`src/rtl/uart_link_pkg.sv`:
```
// Shared definitions for the UART word link: FSM encodings, 8N1 frame
// constants and a helper that sizes counters from their terminal count.
package uart_link_pkg;

  typedef enum logic [1:0] {
    TX_IDLE,
    TX_SEND,
    TX_WAIT_ACK
  } tx_state_t;

  typedef enum logic [1:0] {
    RX_IDLE,
    RX_START,
    RX_DATA,
    RX_STOP
  } rx_state_t;

  localparam logic START_BIT   = 1'b0;
  localparam logic STOP_BIT    = 1'b1;
  localparam int   BITS        = 8;
  localparam int   FRAME_LEN   = BITS + 2;
  localparam int   FRAME_IDX_W = $clog2(FRAME_LEN);
  localparam int   BIT_IDX_W   = $clog2(BITS);

  // Width of a counter that must hold the values 0 .. count-1.
  function automatic int cnt_w(input int count);
    return (count < 2) ? 1 : $clog2(count);
  endfunction

endpackage

```
`src/rtl/uart_rx_byte.sv`:
```
// 8N1 byte receiver: synchronises the serial line, detects the start edge,
// samples every bit at mid-bit and reports either a good byte or a bad stop bit.
module uart_rx_byte
  import uart_link_pkg::*;
#(
  parameter int CLKS_PER_BIT = 434
) (
  input  logic       clock,
  input  logic       reset,
  input  logic       serial_in,
  output logic [7:0] byte_data,
  output logic       byte_valid,
  output logic       stop_err,
  output logic       idle
);

  localparam int               CNT_W     = cnt_w(CLKS_PER_BIT);
  localparam logic [CNT_W-1:0] HALF_LAST = CNT_W'(CLKS_PER_BIT / 2 - 1);
  localparam logic [CNT_W-1:0] BIT_LAST  = CNT_W'(CLKS_PER_BIT - 1);

  logic                 sync1, sync2, prev;
  rx_state_t            state;
  logic [CNT_W-1:0]     clk_cnt;
  logic [BIT_IDX_W-1:0] bit_idx;
  logic [7:0]           shreg;

  // Two-flop synchroniser plus a delayed copy; resets to the idle-high level so no false start edge appears.
  always_ff @(posedge clock or posedge reset) begin
    if (reset) begin
      sync1 <= 1'b1;
      sync2 <= 1'b1;
      prev  <= 1'b1;
    end else begin
      sync1 <= serial_in;
      sync2 <= sync1;
      prev  <= sync2;
    end
  end

  // Frame FSM: start edge, half-bit start check, then one sample per bit period centred in each bit.
  always_ff @(posedge clock or posedge reset) begin
    if (reset) begin
      state      <= RX_IDLE;
      clk_cnt    <= '0;
      bit_idx    <= '0;
      shreg      <= '0;
      byte_data  <= '0;
      byte_valid <= 1'b0;
      stop_err   <= 1'b0;
    end else begin
      byte_valid <= 1'b0;
      stop_err   <= 1'b0;
      case (state)
        RX_IDLE: begin
          if (prev && !sync2) begin
            state   <= RX_START;
            clk_cnt <= '0;
          end
        end
        RX_START: begin
          if (clk_cnt == HALF_LAST) begin
            clk_cnt <= '0;
            bit_idx <= '0;
            state   <= (sync2 == START_BIT) ? RX_DATA : RX_IDLE;
          end else begin
            clk_cnt <= clk_cnt + 1'b1;
          end
        end
        RX_DATA: begin
          if (clk_cnt == BIT_LAST) begin
            clk_cnt <= '0;
            shreg   <= {sync2, shreg[7:1]};
            if (bit_idx == BIT_IDX_W'(BITS - 1)) state <= RX_STOP;
            else bit_idx <= bit_idx + 1'b1;
          end else begin
            clk_cnt <= clk_cnt + 1'b1;
          end
        end
        RX_STOP: begin
          if (clk_cnt == BIT_LAST) begin
            clk_cnt <= '0;
            state   <= RX_IDLE;
            if (sync2 == STOP_BIT) begin
              byte_data  <= shreg;
              byte_valid <= 1'b1;
            end else begin
              stop_err <= 1'b1;
            end
          end else begin
            clk_cnt <= clk_cnt + 1'b1;
          end
        end
        default: state <= RX_IDLE;
      endcase
    end
  end

  assign idle = (state == RX_IDLE);

endmodule

```
`src/rtl/uart_word_link.sv`:
```
// Word-level UART link end: sends a DATA_W-bit word as DATA_W/8 8N1 bytes with
// ack/timeout/retry, and reassembles received words, acknowledging good ones.
module uart_word_link
  import uart_link_pkg::*;
#(
  parameter int DATA_W       = 128,
  parameter int CLKS_PER_BIT = 434,
  parameter int ACK_TIMEOUT  = 65536,
  parameter int MAX_RETRY    = 3,
  parameter int GAP_BITS     = 40
) (
  input  logic              clock,
  input  logic              reset,
  input  logic [DATA_W-1:0] tx_data,
  input  logic              tx_wr,
  output logic              tx_busy,
  output logic              tx_done,
  output logic              tx_fail,
  output logic              UART_TX,
  input  logic              UART_RX,
  input  logic              ack_in,
  output logic              ack_out,
  output logic [DATA_W-1:0] rx_data,
  output logic              rx_valid,
  output logic              rx_frame_err
);

  localparam int NBYTES    = DATA_W / 8;
  localparam int BYTE_W    = cnt_w(NBYTES);
  localparam int CNT_W     = cnt_w(CLKS_PER_BIT);
  localparam int TO_W      = cnt_w(ACK_TIMEOUT);
  localparam int RETRY_W   = cnt_w(MAX_RETRY + 1);
  localparam int GAP_LIMIT = GAP_BITS * CLKS_PER_BIT;
  localparam int GAP_W     = cnt_w(GAP_LIMIT);

  localparam logic [BYTE_W-1:0]      LAST_BYTE  = BYTE_W'(NBYTES - 1);
  localparam logic [CNT_W-1:0]       BIT_LAST   = CNT_W'(CLKS_PER_BIT - 1);
  localparam logic [TO_W-1:0]        TO_LAST    = TO_W'(ACK_TIMEOUT - 1);
  localparam logic [RETRY_W-1:0]     RETRY_MAX  = RETRY_W'(MAX_RETRY);
  localparam logic [GAP_W-1:0]       GAP_LAST   = GAP_W'(GAP_LIMIT - 1);
  localparam logic [FRAME_IDX_W-1:0] FRAME_LAST = FRAME_IDX_W'(FRAME_LEN - 1);
  localparam logic [FRAME_IDX_W-1:0] FRAME_STOP = FRAME_IDX_W'(BITS);

  tx_state_t              tx_state;
  logic [DATA_W-1:0]      tx_word;
  logic [BYTE_W-1:0]      tx_byte_idx;
  logic [FRAME_IDX_W-1:0] frame_idx;
  logic [CNT_W-1:0]       tx_clk_cnt;
  logic [TO_W-1:0]        to_cnt;
  logic [RETRY_W-1:0]     retry_cnt;
  logic [7:0]             cur_byte;
  logic                   ack_s1, ack_s2, ack_prev, ack_rise;

  logic [7:0]        rx_byte;
  logic              byte_valid, stop_err, rx_idle, word_done;
  logic [DATA_W-1:0] word_buf, assembled;
  logic [BYTE_W-1:0] rx_byte_idx;
  logic [GAP_W-1:0]  gap_cnt;
  logic [CNT_W-1:0]  ack_cnt;

  assign cur_byte = tx_word[tx_byte_idx*8 +: 8];
  assign ack_rise = ack_s2 & ~ack_prev;

  // Synchronise the peer acknowledge and keep one delayed copy for rising-edge detection.
  always_ff @(posedge clock or posedge reset) begin
    if (reset) begin
      ack_s1   <= 1'b0;
      ack_s2   <= 1'b0;
      ack_prev <= 1'b0;
    end else begin
      ack_s1   <= ack_in;
      ack_s2   <= ack_s1;
      ack_prev <= ack_s2;
    end
  end

  // TX FSM: serialise the latched word, then wait for an ack edge or time out and resend; ack beats timeout.
  always_ff @(posedge clock or posedge reset) begin
    if (reset) begin
      tx_state    <= TX_IDLE;
      tx_word     <= '0;
      tx_byte_idx <= '0;
      frame_idx   <= '0;
      tx_clk_cnt  <= '0;
      to_cnt      <= '0;
      retry_cnt   <= '0;
      UART_TX     <= STOP_BIT;
      tx_busy     <= 1'b0;
      tx_done     <= 1'b0;
      tx_fail     <= 1'b0;
    end else begin
      tx_done <= 1'b0;
      tx_fail <= 1'b0;
      case (tx_state)
        TX_IDLE: begin
          if (tx_wr) begin
            tx_word     <= tx_data;
            retry_cnt   <= '0;
            tx_byte_idx <= '0;
            frame_idx   <= '0;
            tx_clk_cnt  <= '0;
            UART_TX     <= START_BIT;
            tx_busy     <= 1'b1;
            tx_state    <= TX_SEND;
          end
        end
        TX_SEND: begin
          if (tx_clk_cnt == BIT_LAST) begin
            tx_clk_cnt <= '0;
            if (frame_idx == FRAME_LAST) begin
              frame_idx <= '0;
              if (tx_byte_idx == LAST_BYTE) begin
                UART_TX  <= STOP_BIT;
                to_cnt   <= '0;
                tx_state <= TX_WAIT_ACK;
              end else begin
                tx_byte_idx <= tx_byte_idx + 1'b1;
                UART_TX     <= START_BIT;
              end
            end else begin
              frame_idx <= frame_idx + 1'b1;
              UART_TX   <= (frame_idx == FRAME_STOP) ? STOP_BIT : cur_byte[frame_idx[BIT_IDX_W-1:0]];
            end
          end else begin
            tx_clk_cnt <= tx_clk_cnt + 1'b1;
          end
        end
        TX_WAIT_ACK: begin
          if (ack_rise) begin
            tx_done  <= 1'b1;
            tx_busy  <= 1'b0;
            tx_state <= TX_IDLE;
          end else if (to_cnt == TO_LAST) begin
            to_cnt <= '0;
            if (retry_cnt < RETRY_MAX) begin
              retry_cnt   <= retry_cnt + 1'b1;
              tx_byte_idx <= '0;
              frame_idx   <= '0;
              tx_clk_cnt  <= '0;
              UART_TX     <= START_BIT;
              tx_state    <= TX_SEND;
            end else begin
              tx_fail  <= 1'b1;
              tx_busy  <= 1'b0;
              tx_state <= TX_IDLE;
            end
          end else begin
            to_cnt <= to_cnt + 1'b1;
          end
        end
        default: tx_state <= TX_IDLE;
      endcase
    end
  end

  uart_rx_byte #(
    .CLKS_PER_BIT(CLKS_PER_BIT)
  ) u_rx_byte (
    .clock     (clock),
    .reset     (reset),
    .serial_in (UART_RX),
    .byte_data (rx_byte),
    .byte_valid(byte_valid),
    .stop_err  (stop_err),
    .idle      (rx_idle)
  );

  assign word_done = byte_valid && (rx_byte_idx == LAST_BYTE);

  // The completed word is the buffer with the final byte dropped into its slot.
  always_comb begin
    assembled = word_buf;
    assembled[rx_byte_idx*8 +: 8] = rx_byte;
  end

  // Word assembly: collect bytes, publish complete words, and drop partial words on a bad stop bit or a long gap.
  always_ff @(posedge clock or posedge reset) begin
    if (reset) begin
      word_buf     <= '0;
      rx_byte_idx  <= '0;
      gap_cnt      <= '0;
      rx_data      <= '0;
      rx_valid     <= 1'b0;
      rx_frame_err <= 1'b0;
    end else begin
      rx_valid     <= 1'b0;
      rx_frame_err <= 1'b0;
      if (byte_valid) begin
        gap_cnt                      <= '0;
        word_buf[rx_byte_idx*8 +: 8] <= rx_byte;
        if (word_done) begin
          rx_data     <= assembled;
          rx_valid    <= 1'b1;
          rx_byte_idx <= '0;
        end else begin
          rx_byte_idx <= rx_byte_idx + 1'b1;
        end
      end else if (stop_err) begin
        rx_byte_idx  <= '0;
        gap_cnt      <= '0;
        rx_frame_err <= 1'b1;
      end else if ((rx_byte_idx != '0) && rx_idle) begin
        if (gap_cnt == GAP_LAST) begin
          gap_cnt      <= '0;
          rx_byte_idx  <= '0;
          rx_frame_err <= 1'b1;
        end else begin
          gap_cnt <= gap_cnt + 1'b1;
        end
      end else begin
        gap_cnt <= '0;
      end
    end
  end

  // Ack pulse generator: one bit-time high per good word, restarting if another word lands mid-pulse.
  always_ff @(posedge clock or posedge reset) begin
    if (reset) begin
      ack_out <= 1'b0;
      ack_cnt <= '0;
    end else if (word_done) begin
      ack_out <= 1'b1;
      ack_cnt <= '0;
    end else if (ack_out) begin
      if (ack_cnt == BIT_LAST) ack_out <= 1'b0;
      else ack_cnt <= ack_cnt + 1'b1;
    end
  end

endmodule

```
`config.mk`:
```
export PLATFORM = ihp-sg13g2
export DESIGN_NAME = uart_word_link
export DESIGN_NICKNAME = d
export VERILOG_FILES = /design/src/rtl/uart_link_pkg.sv /design/src/rtl/uart_rx_byte.sv /design/src/rtl/uart_word_link.sv
export SDC_FILE = /design/constraint.sdc
export NUM_CORES = 1
export LEC_CHECK = 0
export ABC_AREA = 1
export BUFFER_PORTS_ARGS = -buffer_cell sg13g2_buf_1
export CORE_ASPECT_RATIO = 0.7
export CORE_MARGIN = 17
export CORE_UTILIZATION = 25
export DETAILED_ROUTE_END_ITERATION = 12
export HOLD_SLACK_MARGIN = 0.02
export MAX_ROUTING_LAYER = Metal4
export SLEW_MARGIN = 10
export SYNTH_ARGS = -nofsm -noshare
export SYNTH_HDL_FRONTEND = slang
export SYNTH_SLANG_ARGS = --single-unit
export TNS_END_PERCENT = 30
```
`constraint.sdc`:
```
create_clock -name clock -period 9.42 [get_ports clock]
set_input_delay 0.942 -clock clock [delete_from_list [all_inputs] [get_ports clock]]
set_output_delay 0.942 -clock clock [all_outputs]
set_load 0.01 [all_outputs]
```
## Word-level counts from Yosys, hierarchy flattened

Cells that the tools add are included.

| word-level totals | value |
|---|---|
| memories | 0 |
| register bits after elaboration | 494 |
| input port bits | 133 |
| RAM bits | 0 |
| word-level logic and storage cells | 214 |
| bits in latches | 0 |
| ROM bits | 0 |

| operators by class | value |
|---|---|
| order comparisons | 2 |
| bitwise operators | 2 |
| mux-type cells | 101 |
| multiply operators | 0 |
| reductions and logical operators | 30 |
| equal/unequal tests | 33 |
| div/mod/pow operators | 0 |
| shift operators | 3 |
| add/sub/neg operators | 11 |

Operators with widths:

| cell | count |
|---|---|
| $bwmux 128 | 1 |
| $shift 8x34->128 const A | 1 |
| $shiftx 128x8->8 | 1 |
| $shiftx 8x34->128 | 1 |
| $mux 9 | 11 |
| $mux 16 | 5 |
| $mux 15 | 4 |
| $mux 4 | 14 |
| $pmux 9 s3 | 2 |
| $mux 1 | 35 |
| $neg 7->34 | 1 |
| $mux 2 | 16 |
| $pmux 16 s2 | 1 |
| $add 9x1->9 const B | 3 |
| $eq 9x9->1 const B | 3 |
| $reduce_and 5->1 | 5 |
| $pmux 4 s3 | 2 |
| $ne 2x2->1 const B | 10 |
| $add 16x1->16 const B | 1 |
| $eq 16x16->1 const B | 1 |
| $eq 4x4->1 const B | 4 |
| $add 15x1->15 const B | 1 |
| $eq 15x15->1 const B | 1 |
| $add 4x1->4 const B | 3 |
| 32 further kinds | 55 |

## Longest topological paths before layout

Gate-level depths: netlist of run 1.

| depth | value |
|---|---|
| depth after elaboration | 7 |
| gate-level depth with buffers | 16 |

## Hierarchy

A second synthesis of run 1 with hierarchy kept.

| second synthesis, totals | value |
|---|---|
| cell total of the unflattened synthesis | 2434 |
| area total of the unflattened synthesis | 41513.4 µm² |

Modules (own cells, without submodules):

| module | instances | area an instance (µm²) | cells an instance |
|---|---|---|---|
| uart_word_link | 1 | 38565.0 | 2243 |
| uart_rx_byte | 1 | 2948.4 | 191 |

## Worst setup path after synthesis of run 1

OpenSTA, ideal clock, no wires.

| path | value |
|---|---|
| path kind | input to register |
| start point | in tx_wr |
| end point | reg tx_word[16] |
| library setup time | 0.122 ns |
| setup slack | 7.637 ns |
| stages | 5 |
| path buffers | 3 |
| data arrival time | 1.661 ns |
| path through | nand2_1 buf_1 buf_1 buf_1 mux2_1 |

| on the way | value |
|---|---|
| cells in the longest elaborated chain, start to end | 1 |

RTL lines:

| what | RTL line | source |
|---|---|---|
| start: declaration | uart_word_link.sv:15 | `input logic tx_wr,` |
| $reduce_and 2->1 (no line) | - |  |
| end signal: assignment | uart_word_link.sv:97 | `tx_word <= tx_data;` |
| end: declaration | uart_word_link.sv:45 | `logic [DATA_W-1:0] tx_word;` |

No other way between the ends.
A chain may end at the register's enable or synchronous reset.

==> results of run 1 <==
[cells by family after synthesis]
family	Yosys count	share of synthesized area
and+or+nand+nor	894	0.1712
DFF	486	0.5890
buffers and inverters	422	0.07007
AOI/OAI and AO/OA	576	0.1341
muxes	77	0.03456
xor gates and xnor gates	3	0.001077
[power by group through the flow]
stage                     Clock (W)  Sequential [W]  Combinational [W]
after floorplan                   0         0.00286          0.0000571
after global placement            0         0.00279          0.0000918
after detailed placement          0         0.00279          0.0000922
after CTS                   0.00190         0.00277          0.0000926
after global routing        0.00198         0.00277           0.000104
final                       0.00189         0.00277          0.0000915
[worst reg2reg max path, delay by kind of cell, from the launching register on]
family / cells / stage delay (ns)
buf+inv: 9 / 1.42
simple gates: 4 / 0.53
flops: 1 / 0.24
compound gates: 1 / 0.07
[layer usage]
| metal | GRT usage | up-vias |
|---|---|---|
| Metal5 | - | - |
| Metal4 | 0.0003918 | 0 |
| Metal2 | 0.1383 | 8297 |
| Metal1 | - | 9317 |
| Metal3 | 0.1059 | 240 |
[stage by stage]
stage / hold slack (ns) / setup WS [ns] / instance area, µm² / total power, W / std cells
floorplan: 0.1836 / 0.1066 / 40430 / 0.002915 / 2458
CTS: 0.1926 / 6.611 / 46520 / 0.004766 / 2903
global route: 0.1976 / 6.411 / 46520 / 0.004853 / 2903
finish: 0.1914 / 6.577 / 46520 / 0.004752 / 2903
detailed placement: 0.1858 / 6.224 / 42830 / 0.002886 / 2821
global placement: 0.1847 / 6.265 / 42830 / 0.002885 / 2821
[area by class of cell]
type	instances	share of cell area
inverters	260	0.03074
clock buffers	81	0.07899
repair buffers	525	0.08191
flip-flops and latches	486	0.5118
clock inverters	1	0.0001560
multi-input cells	1550	0.2964
[worst min path at each step]
stage,from,to,slack [ns],cells after the start
after floorplan,ack_s1,ack_s2,0.18,0
after global placement,u_rx_byte.sync1,u_rx_byte.sync2,0.18,0
after detailed placement,u_rx_byte.sync1,u_rx_byte.sync2,0.19,0
after CTS,u_rx_byte.sync1,u_rx_byte.sync2,0.19,0
after global routing,ack_s1,ack_s2,0.20,0
final,u_rx_byte.sync1,u_rx_byte.sync2,0.19,0
[layout by cell type, fill, tap and decap left out, types with 77 or more instances in the layout]
| cell type | count |
|---|---|
| a21oi_1 | 381 |
| a22oi_1 | 83 |
| buf_1 | 525 |
| buf_16 | 81 |
| dfrbpq_1 | 486 |
| inv_1 | 254 |
| mux2_1 | 77 |
| nand2_1 | 277 |
| nand3_1 | 90 |
| nor2_1 | 423 |
| o21ai_1 | 101 |
[registers in the layout, indices dropped and copies added, names as in the netlist, 2 cells and up]
name,count
rx_data,128
tx_word,128
word_buf,120
to_cnt,16
gap_cnt,15
ack_cnt,9
tx_clk_cnt,9
u_rx_byte.clk_cnt,9
u_rx_byte.byte_data,8
u_rx_byte.shreg,8
frame_idx,4
rx_byte_idx,4
tx_byte_idx,4
u_rx_byte.bit_idx,3
retry_cnt,2
tx_state,2
u_rx_byte.state,2
==> metrics.txt, run 1 <==
total via count in the routed design=approximately 18k; area used by multi-input combinational logic=13790 µm²; Metal3 WL post-DR=43010 µm; net switching power of the design=approximately 0.00070 W; cells along the critical path=buf_1 -> inv_1 -> buf_1 -> buf_1 -> buf_1 -> buf_1 -> buf_1 -> buf_1 -> buf_1 -> buf_1; flop2flop setup slack=7.03 ns; clock slew at reported path FFs=0.02 ns; cell depth of the worst flop-to-flop path=14; I/O Buffers=roughly 270; register share of total power=0.583; critical-path cell with the highest stage delay=buf_1; dominant cell by count in the synthesized netlist=dfrbpq_1; largest net degree at the start of global routing=17; run status=finished with violations; Hold Crit Class=reg2reg; Lkg Pwr=7318 nW; critical path's most frequent cell=buf_1; post-synth design cell area=around 40000 µm²; Slew HR=0.7367; stages on the worst setup path=10; crit path buf inv count=10; critical setup path kind=in2async; ports placed on the boundary=approximately 270; #FFs+latches synth=around 490; wire length on Metal2=around 45000 µm; Worst path max stage delay=~0.25 ns; part of the power in combinational logic=0.019; Clock Power Share=0.397; Metal4 Wirelength=1680 µm; die width=514.6 µm; Layout fillers=between 10k and 15k; terminus of the critical flop-to-flop path=rx_data[108]; global placement routability congestion=around 0.57; top cell family by delay on the critical path=buffers and inverters; number of vias per cell after detailed routing=around 6; synthesized area per cell=between 15 and 20 µm²; crit-path max FO=8; highest routing layer actually used=Metal4; number of antenna violations at the first check in global routing=1; power per cell area=just over 100 nW/µm²; dominant cell type by area after synthesis=dfrbpq_1; Post-Synthesis Net Count=2591; maximum number of buffers from clock root to sink=3; TritonCTS Buffers=approximately 80; Yosys warnings=1; top cells by area, synth=dfrbpq_1, a21oi_1, nor2_1; Final Hold Violating Endpoints=0; Final Routed Wirelength=between 80000 and 90000 µm; cell chosen for the clock root=buf_16; part of the Yosys area used for sequential elements=0.5890; utilization of the core after routing=0.2913; number of buffers inserted to repair setup after CTS=0; Layout area overhead=15.06%; post-synth cell types=30; final worst path period share=0.3018; RSZ-0062 raised after global routing=false; endpoint type of the worst setup path=async pin; remaining global-route overflow=0; number of violations reported at the end of detailed-routing iteration 0=between 800 and 900; first-pass GRT wire length=~130000 µm; critical path arrival=2.98 ns; Crit path required time=9.56 ns; cell-internal power=between 0.004 and 0.005 W; area of the placeable core=around 160000 µm²; number of resized instances in the post-cts repair step=0; kind of start point of the critical path=input pin; worst-skew pair later-pin latency=approximately 0.33 ns; HPWL after detailed placement=just over 70000 µm; number of iterations in the first detailed-routing pass=5; number of design rule violations left after detail routing=0; maximum operating frequency=about 350 MHz; skew final=0.008735 ns; most numerous cell types in the synthesized netlist=dfrbpq_1, nor2_1, a21oi_1; pins over their fanout limit=1; Setup Total Neg Slack=0 ns; standard-cell row count=88; critical path endpoint=tx_word[2]; storage element area=23810 µm²; total number of clock tree sinks=486; floorplan die area=between 150000 and 200000 µm²; vias in the first global route=between 15k and 20k; starting utilization of the core area=0.2532; slew at the pin with the worst max-slew slack=around 0.66 ns; cts hold-fix bufs=0; Post-synth top flop=dfrbpq_1; fraction of layout instances using a drive strength above 1=0.03617; Critical path origin=reset; post-detailed-route wirelength per cell=30.83 µm; IR drop worst, VDD=1.822 mV; switching part of the total=0.1481; share of the synthesized area in the top cell type=0.5890; global-route total usage across every layer=0.08338; gate count after technology mapping=around 2.5k; shortest period the worst path allows=~2.8 ns; clock tree from TritonCTS=built; number of H-tree branching levels=4; number of max-capacitance violations reported=0; max-slew violation count=0; number of inserted diodes=0; height of the die=between 300 and 400 µm; violated checks=max-fanout violations; critical register-to-register path startpoint=rx_byte_idx[2]; tapcell count=0; # setup viols final=0; Antenna Nets Post-Route=0; net total in the final layout=3034
(Power assumes the default switching activity.)
==> run 2, diff against run 1 <==
Clock period 9.42 ns to 2.5 ns, I/O delays scaled along.
==> metrics.txt, run 2 (synthesis gave the netlist of run 1 again) <==
final worst path period share=0.7408; number of antenna violations at the first check in global routing=3; number of vias per cell after detailed routing=between 6 and 7; standard-cell row count=between 80 and 90; die width=514.6 µm; critical path's most frequent cell=nor2_1; number of violations reported at the end of detailed-routing iteration 0=roughly 930; RSZ-0062 raised after global routing=false; net total in the final layout=between 3k and 4k; clock tree from TritonCTS=built; commonest non-fill, non-tap cell in the layout=buf_1; run status=finished with violations; number of buffers inserted to repair setup after CTS=0; worst-skew pair later-pin latency=0.33 ns; number of design rule violations left after detail routing=0; Worst path max stage delay=approximately 0.33 ns; skew final=0.01561 ns; critical-path cell with the highest stage delay=nor2_1; # setup viols final=0; number of max-capacitance violations reported=0; shortest period the worst path allows=1.852 ns; remaining global-route overflow=0; IR drop worst, VDD=about 6.0 mV; kind of start point of the critical path=flip-flop; Antenna Nets Post-Route=0; wire length on Metal2=roughly 46000 µm; number of inserted diodes=0; Crit path required time=approximately 2.7 ns; tapcell count=0; height of the die=370.4 µm; starting utilization of the core area=0.2532; critical setup path kind=reg2reg; Layout area overhead=15.87%; violated checks=max-fanout violations; slew at the pin with the worst max-slew slack=between 0.6 and 0.7 ns; Lkg Pwr=7296 nW; flop2flop setup slack=roughly 0.65 ns; pins over their fanout limit=1; power per cell area=about 380 nW/µm²; fraction of layout instances using a drive strength above 1=0.04162; Setup Total Neg Slack=0 ns; Final Hold Violating Endpoints=0; Hold Crit Class=in2reg; Final Routed Wirelength=91360 µm; number of H-tree branching levels=4; HPWL after detailed placement=~73000 µm; crit-path max FO=8; Slew HR=0.7521; worst hold slack after final layout=0.06987 ns; ports placed on the boundary=between 200 and 300; TritonCTS Buffers=a little under 80; number of iterations in the first detailed-routing pass=5; cell chosen for the clock root=buf_16; area of the placeable core=159700 µm²; vias in the first global route=18.79k; global placement routability congestion=~0.58; largest net degree at the start of global routing=17; maximum operating frequency=539.9 MHz; global-route total usage across every layer=0.08448; Metal3 WL post-DR=approximately 44000 µm; number of resized instances in the post-cts repair step=0; total via count in the routed design=around 18k; maximum number of buffers from clock root to sink=3; most frequent cells in the layout=buf_1, dfrbpq_1, nor2_1, a21oi_1, nand2_1; total number of clock tree sinks=~490; I/O Buffers=roughly 270; critical path arrival=about 2.1 ns; first-pass GRT wire length=between 100000 and 150000 µm; floorplan die area=about 190000 µm²; endpoint type of the worst setup path=flip-flop; max-slew violation count=0; clock slew at reported path FFs=roughly 0.020 ns; registers with the most flip-flops=rx_data (128), tx_word (128), word_buf (120); cells along the critical path=nand2_1 -> nor2_1 -> inv_1 -> nor2_2 -> inv_1 -> nor2_1 -> buf_8 -> buf_1 -> buf_1 -> nor2_1 -> a21oi_1; post-detailed-route wirelength per cell=roughly 31 µm; highest routing layer actually used=Metal4; cts hold-fix bufs=0; Metal4 Wirelength=just over 2000 µm
[run 2: routing by layer]
layer   track usage  vias to the layer above
Metal5            -                        -
Metal4   0.00008706                        0
Metal3       0.1069                      327
Metal2       0.1409                     8393
Metal1            -                     9369
[run 2: worst max-delay path: cells and delay by family, from the launching register on]
| kind | cells | cell delay [ns] |
|---|---|---|
| AND/OR/NAND/NOR | 5 | 0.75 |
| flip-flops | 1 | 0.25 |
| AO/OA/AOI/OAI | 1 | 0.06 |
| buffers and inverters | 5 | 0.68 |
[run 2: per-stage QoR]
| step | std cells | power [W] | area (µm²) | setup WS, ns | util |
|---|---|---|---|---|---|
| after floorplan | 2458 | 0.01074 | 40440 | 0.9714 | - |
| after global placement | 2843 | 0.01088 | 43070 | 0.6829 | 0.2698 |
| after detailed placement | 2843 | 0.01088 | 43070 | 0.6200 | 0.2698 |
| after CTS | 2926 | 0.01798 | 46760 | 0.6354 | 0.2929 |
| after global routing | 2931 | 0.01833 | 46840 | 0.4344 | 0.2934 |
| final | 2931 | 0.01791 | 46840 | 0.6479 | 0.2934 |
[run 2: worst paths after layout]
path / startpoint / to / cells after the start
worst max-delay path: rx_byte_idx[0] / rx_data[43] / 11
worst min-delay path: UART_RX / u_rx_byte.sync1 / 2
worst max register to register: rx_byte_idx[0] / rx_data[43] / 11
worst min register to register: u_rx_byte.sync1 / u_rx_byte.sync2 / 0
max in group asynchronous: reset / tx_word[38] / 6
min in group asynchronous: reset / rx_data[96] / 3
[run 2: power by group]
part           switching, W  total, W  internal [W]
clock network       0.00239   0.00711       0.00471
logic              0.000252  0.000361      0.000108
registers         0.0000218    0.0104        0.0104
[run 2: cell type report]
class	count	area, µm²
inverters	260	1442
flip-flops and latches	486	23810
repair buffers	552	4119
clock inverters	2	10.89
fillers	10520	112800
clock buffers	81	3674
multi-input cells	1550	13790
